<file path="config.mk">
export PLATFORM = ihp-sg13g2
export DESIGN_NAME = twiddle_mul
export DESIGN_NICKNAME = d
export VERILOG_FILES = /design/src/rtl/twiddle_mul_pkg.sv /design/src/rtl/twiddle_mul_rom.sv /design/src/rtl/twiddle_mul.sv
export SDC_FILE = /design/constraint.sdc
export NUM_CORES = 1
export LEC_CHECK = 0
export BUFFER_PORTS_ARGS = -buffer_cell sg13g2_buf_2
export CAP_MARGIN = 20
export CORE_UTILIZATION = 50
export CTS_BUF_LIST = sg13g2_buf_4
export CTS_CLUSTER_DIAMETER = 100
export DETAILED_ROUTE_END_ITERATION = 8
export GPL_TIMING_DRIVEN = 0
export PLACE_DENSITY = 0.66
export SLEW_MARGIN = 0
export SYNTH_ARGS = -nofsm -noshare
export SYNTH_HDL_FRONTEND = slang
export SYNTH_SLANG_ARGS = --single-unit
</file>
<file path="constraint.sdc">
create_clock -name clk -period 3.3 [get_ports clk]
set_input_delay 0.165 -clock clk [delete_from_list [all_inputs] [get_ports clk]]
set_output_delay 0.165 -clock clk [all_outputs]
set_load 0.01 [all_outputs]
</file>
<file path="src/rtl/twiddle_mul_pkg.sv">
// Shared constants and arithmetic helpers for the twiddle_mul rotator.
// Saturation is used only when TWIDDLE_MUL_SAT_EN is defined.
package twiddle_mul_pkg;

    // Quadrant -> exponent multiplier, indexed by q = k / (N/4): {0,2,1,3}
    localparam logic [3:0][1:0] M_MAP = {2'd3, 2'd1, 2'd2, 2'd0};

    // Half-LSB offset for round-half-up before dropping frac_bits bits
    function automatic int round_ofs(input int frac_bits);
        return (frac_bits > 0) ? (1 << (frac_bits - 1)) : 0;
    endfunction

    // Clamp a signed value into the range of a w-bit two's-complement number
    function automatic logic signed [31:0] sat_to(input logic signed [31:0] x, input int w);
        logic signed [31:0] hi;
        logic signed [31:0] lo;
        hi = (32'sd1 <<< (w - 1)) - 32'sd1;
        lo = -(32'sd1 <<< (w - 1));
        if (x > hi)      return hi;
        else if (x < lo) return lo;
        else             return x;
    endfunction

endpackage

</file>
<file path="src/rtl/twiddle_mul_rom.sv">
// Registered twiddle ROM: wr = Q(cos(2*pi*e/N)), wi = -Q(sin(2*pi*e/N)), Q1.(TW_WIDTH-1).
// Table is built at elaboration; +1.0 clamps to the largest positive code.
module twiddle_rom #(
    parameter int N        = 16,
    parameter int TW_WIDTH = 8,
    localparam int AW      = $clog2(N)
) (
    input  logic                       clk,
    input  logic                       rst_n,
    input  logic [AW-1:0]              addr_i,
    output logic signed [TW_WIDTH-1:0] wr_o,
    output logic signed [TW_WIDTH-1:0] wi_o
);
    localparam real PI    = 3.14159265358979323846;
    localparam int  QMAX  = (1 << (TW_WIDTH - 1)) - 1;
    localparam real SCALE = real'(1 << (TW_WIDTH - 1));

    logic signed [TW_WIDTH-1:0] wr_tab [N];
    logic signed [TW_WIDTH-1:0] wi_tab [N];

    for (genvar a = 0; a < N; a++) begin : g_tab
        localparam real ANG = 2.0 * PI * a / N;
        localparam real CR  = $cos(ANG) * SCALE;
        localparam real SR  = $sin(ANG) * SCALE;
        localparam int  CI  = (CR >= 0.0) ? $rtoi(CR + 0.5) : -$rtoi(0.5 - CR);
        localparam int  SI  = (SR >= 0.0) ? $rtoi(SR + 0.5) : -$rtoi(0.5 - SR);
        localparam int  WR  = (CI > QMAX) ? QMAX : CI;
        localparam int  WI  = -((SI > QMAX) ? QMAX : SI);
        assign wr_tab[a] = TW_WIDTH'(WR);
        assign wi_tab[a] = TW_WIDTH'(WI);
    end

    always_ff @(posedge clk or negedge rst_n) begin
        if (!rst_n) begin
            wr_o <= '0;
            wi_o <= '0;
        end else begin
            wr_o <= wr_tab[addr_i];
            wi_o <= wi_tab[addr_i];
        end
    end

endmodule

</file>
<file path="src/rtl/twiddle_mul.sv">
// Radix-2^2 SDF twiddle rotator: multiplies each valid sample by W_N^e, 3-cycle latency.
// Define TWIDDLE_MUL_SAT_EN to saturate the rounded result instead of wrapping it.
module twiddle_mul
    import twiddle_mul_pkg::*;
#(
    parameter int WIDTH    = 8,
    parameter int TW_WIDTH = 8,
    parameter int N        = 16
) (
    input  logic                    clk,
    input  logic                    rst_n,
    input  logic                    enable_in,
    input  logic signed [WIDTH-1:0] in_re,
    input  logic signed [WIDTH-1:0] in_im,
    output logic                    enable_out,
    output logic signed [WIDTH-1:0] out_re,
    output logic signed [WIDTH-1:0] out_im
);
    localparam int KW     = $clog2(N);
    localparam int QN     = N / 4;
    localparam int STAGES = 3;
    localparam int PW     = WIDTH + TW_WIDTH;
    localparam int SW     = PW + 1;

    logic [KW-1:0] k_q, k_d;
    logic [1:0]    quad;
    int unsigned   m_int;
    logic [KW-1:0] e_addr;

    // N is a power of two, so natural overflow gives the N-1 -> 0 wrap
    always_comb begin
        k_d    = enable_in ? k_q + KW'(1) : k_q;
        quad   = k_q[KW-1 -: 2];
        m_int  = 32'(k_q) % 32'(QN);
        e_addr = KW'(m_int * 32'(M_MAP[quad]));
    end

    logic signed [TW_WIDTH-1:0] wr1, wi1;

    twiddle_rom #(.N(N), .TW_WIDTH(TW_WIDTH)) u_rom (
        .clk    (clk),
        .rst_n  (rst_n),
        .addr_i (e_addr),
        .wr_o   (wr1),
        .wi_o   (wi1)
    );

    logic [STAGES:1]         vld_pipe_q;
    logic signed [WIDTH-1:0] re1_q, im1_q, re2_q, im2_q;
    logic                    byp1_q, byp2_q;
    logic signed [PW-1:0]    p_rr_q, p_ii_q, p_ri_q, p_ir_q;

    logic signed [SW-1:0]    sum_re, sum_im, rnd_re, rnd_im;
    logic signed [WIDTH-1:0] fit_re, fit_im;

    always_comb begin
        sum_re = SW'(p_rr_q) - SW'(p_ii_q);
        sum_im = SW'(p_ri_q) + SW'(p_ir_q);
        rnd_re = (sum_re + SW'(round_ofs(TW_WIDTH - 1))) >>> (TW_WIDTH - 1);
        rnd_im = (sum_im + SW'(round_ofs(TW_WIDTH - 1))) >>> (TW_WIDTH - 1);
`ifdef TWIDDLE_MUL_SAT_EN
        fit_re = WIDTH'(sat_to(32'(rnd_re), WIDTH));
        fit_im = WIDTH'(sat_to(32'(rnd_im), WIDTH));
`else
        fit_re = WIDTH'(rnd_re);
        fit_im = WIDTH'(rnd_im);
`endif
    end

    // Data path runs every cycle so gap outputs are deterministic; only valid bits gate meaning
    always_ff @(posedge clk or negedge rst_n) begin
        if (!rst_n) begin
            k_q        <= '0;
            vld_pipe_q <= '0;
            re1_q      <= '0;
            im1_q      <= '0;
            byp1_q     <= 1'b0;
            p_rr_q     <= '0;
            p_ii_q     <= '0;
            p_ri_q     <= '0;
            p_ir_q     <= '0;
            re2_q      <= '0;
            im2_q      <= '0;
            byp2_q     <= 1'b0;
            out_re     <= '0;
            out_im     <= '0;
        end else begin
            k_q        <= k_d;
            vld_pipe_q <= {vld_pipe_q[STAGES-1:1], enable_in};
            re1_q      <= in_re;
            im1_q      <= in_im;
            byp1_q     <= (e_addr == '0);
            p_rr_q     <= PW'(re1_q) * PW'(wr1);
            p_ii_q     <= PW'(im1_q) * PW'(wi1);
            p_ri_q     <= PW'(re1_q) * PW'(wi1);
            p_ir_q     <= PW'(im1_q) * PW'(wr1);
            re2_q      <= re1_q;
            im2_q      <= im1_q;
            byp2_q     <= byp1_q;
            // Unity twiddle is not representable in Q1.x, so e==0 passes the sample through
            out_re     <= byp2_q ? re2_q : fit_re;
            out_im     <= byp2_q ? im2_q : fit_im;
        end
    end

    assign enable_out = vld_pipe_q[STAGES];

endmodule

</file>
==> flow_metrics.tcl <==
set metrics [dict create \
    outcome "finished with violations" \
    violations "max-fanout violations" \
    globalRouteOverflowTotal 0 \
    max-slew-margin-rel 0.851 \
    drt_iter0_markers 1470 \
    grt_usage 0.132 \
    num_vias 19400 \
    grt_pass1_vias 17700 \
    r2r_end "p_ri_q[14]" \
    core_area_um2 62600 \
    ios 36 \
    wl_metal2_mm 39.5 \
    synth_compound_area_frac 0.193 \
    finalCriticalPeriod_ps 3270 \
    synth_comb_area_leader "simple AND/OR/NAND/NOR gates" \
    num-fill-cells 3636 \
    drt-pass1-iter-count 5 \
    synth_nets 2623 \
    worst_slew_pin_slew_ps 373 \
    worst-r2r-cell-count 21 \
    finalHoldViolCount 0 \
    cap_viol_max_count 0 \
    cp.arrival_ps 3530 \
    die_w_um 287 \
    wirelength_mm 85.1 \
    cts_root_buf "buf_4" \
    ys_seq_area_frac 0.204 \
    antenna_found_initial 0 \
    fin_util 0.579 \
    synthSimpleGateAreaFrac 0.275 \
    grt_max_degree 17 \
    r2r_slack_ps 30 \
    ys_top_cells_by_count "388 x nand2_1, 339 x xnor2_1, 283 x o21ai_1, 193 x nor2_1, 176 x a21oi_1" \
    dr_wl_metal4_mm 10.0 \
    start_util 0.505 \
    area_growth_pct 14.7 \
    std_cell_rows 66 \
    worstReg2RegStart "u_rom.wi_o[2]" \
    final_cell_count_no_fill 3015 \
    seqCellArea_um2 6480 \
    end_kind "register" \
    avgSynthCellArea_um2 12.1 \
    synthFlopType "dfrbpq_1" \
    route.detailed.drc 0 \
    grt_pass1_wl_mm 125 \
    hpwl_mm 68.0 \
    stdcell_area_um2 36300 \
    worstHoldEndpoint "vld_pipe_q[2]" \
    cts_sinks 132 \
    tap-cell-count 0 \
    crit_fanout 8 \
    cp-start-kind "register" \
    portBuffers 35 \
    fmax_mhz 306 \
    clk_pin_slew_ps 40 \
    dieArea_um2 82100 \
    muxShareOfSynthArea 0.0109 \
    ys_ff_latch 132 \
    fanout_violations 1 \
    holdCritPathClass "register to register" \
    yosysMostFrequentCell "nand2_1" \
    cts_tree "done" \
    synthCells 2604 \
    grt_setup_unrepaired "yes" \
    cp.required_ps 3570 \
    layout-drive-gt1-share 0.141 \
    multiInputGateArea_um2 22000 \
    post_drt_wl_per_cell_um 28.2 \
    clockBufferDepth 3 \
    ant_nets 0 \
    synth_top_area_share 0.204 \
    holdPathStages 0 \
    die_y_um 287 \
    insertion_delay_ps 420 \
    synth_xor_xnor_area_share 0.209 \
    placed_cell_area_um2 32900 \
    fin_nets 3032 \
    min_period_over_period 0.990 \
    crit_type "register to register" \
    ys_warn_count 1 \
    fin_worst_skew_ps 37.1 \
    n_antenna_cell 0 \
    metal3_length_mm 35.1 \
    place_congestion 0.560 \
    slew_viol_final 0 \
    yosys-top-cells-area "dfrbpq_1 20%, xnor2_1 16%, nand2_1 8.9%" \
    synthDistinctLibCells 37 \
    routed_via_density 6.44 \
    worstHoldStart "vld_pipe_q[1]" \
    cts_buffers 49 \
    setup_violations 0 \
    hold_slack_ps 196 \
    netlist_area_um2 31600 \
    cts-htree-levels 5 \
    synth_area_leader_cell "dfrbpq_1" \
    place_inst 2776 \
]
## logic make-up (layout without fill, tap and decap cells)
group                  after synthesis  after routing
AO/OA/AOI/OAI                      615            615
XOR/XNOR                           455            455
buffers and inverters              339            750
flip-flops                         132            132
multiplexers                        19             19
AND/OR/NAND/NOR                   1044           1044
## cell usage in the layout, fill, tap and decap left out, types with 9 or more instances in the layout
cell and n:
buf_1 319, nand4_1 28, buf_2 139, buf_8 58
nand3b_1 20, nand2_2 35, nor4_1 9, a221oi_1 36
nor2b_1 56, nor2_2 11, and3_1 12, a22oi_1 67
nand2b_1 76, dlygate4sd3_1 17, inv_1 74, inv_2 9
nand2_1 360, or3_1 10, xnor2_1 339, o21ai_1 283
buf_4 129, and2_1 69, a21o_1 49, or2_1 44
a21oi_1 164, dfrbpq_1 124, mux2_1 19, nand3_1 56
xor2_1 116, nor3_1 55, a21oi_2 16, nor2_1 184
## stage by stage
step	TNS [ps]	worst slack (ps)
after floorplan	0	671
final	0	33.2
after global placement	0	75.8
after global routing	-277	-64.7
after detailed placement	-8340	-757
after CTS	0	0.537
## area by class of cell
| type | count | area share |
|---|---|---|
| Multi-Input combinational cell | 2133 | 0.608 |
| Buffer | 257 | 0.0841 |
| Clock buffer | 49 | 0.0196 |
| Sequential cell | 132 | 0.179 |
| Clock inverter | 4 | 0.000600 |
| Inverter | 80 | 0.0126 |
| Timing Repair Buffer | 360 | 0.0969 |
## repair_timing
action / CTS / global route
hold endpoints to repair: 20 / 0
hold buffers: 17 / 0
gates resized for setup: 104 / 152
endpoints found under the setup margin: 22 / 15
setup buffers: 62 / 109
pin swaps: 51 / 129
## per-layer routing
metal | part of all wire | global-route usage
Metal5 | 0.0057 | 0.00241
Metal4 | 0.12 | 0.0223
Metal3 | 0.41 | 0.199
Metal2 | 0.46 | 0.317
## state kept, by name (all words and copies together) (netlist names), 8 cells and up
name	count
im1_q	8
re2_q	8
out_im	8
p_rr_q	15
p_ir_q	15
u_rom.wr_o	8
re1_q	8
p_ri_q	15
im2_q	8
p_ii_q	15
out_re	8
## how the worst max path moves through the flow
| stage | from | to | slack, ps | cells after the start |
|---|---|---|---|---|
| floorplan | u_rom.wr_o[3] | p_ir_q[14] | 670 | 20 |
| global placement | u_rom.wr_o[3] | p_ir_q[13] | 80 | 17 |
| detailed placement | u_rom.wr_o[2] | p_ir_q[13] | -760 | 19 |
| CTS | u_rom.wi_o[3] | p_ri_q[14] | 0.5 | 23 |
| global route | u_rom.wr_o[2] | p_ir_q[14] | -60 | 24 |
| finish | u_rom.wi_o[2] | p_ri_q[14] | 30 | 21 |
## worst max-delay path, stage by stage (launching register included)
cell	delay (ps)
dfrbpq_1	180
buf_4	90
buf_4	130
buf_8	100
buf_4	120
buf_2	100
buf_4	140
xnor2_1	150
xnor2_1	190
nand2_2	200
xnor2_1	150
xnor2_1	120
xnor2_1	160
xor2_1	160
xnor2_1	170
buf_1	110
a22oi_1	100
o21ai_1	80
nor3_2	200
a22oi_1	130
a221oi_1	220
xnor2_1	130
Power is left out: the tool's default activity adds up to more than one toggle a clock period on the data nets, which glitch-free logic cannot reach.
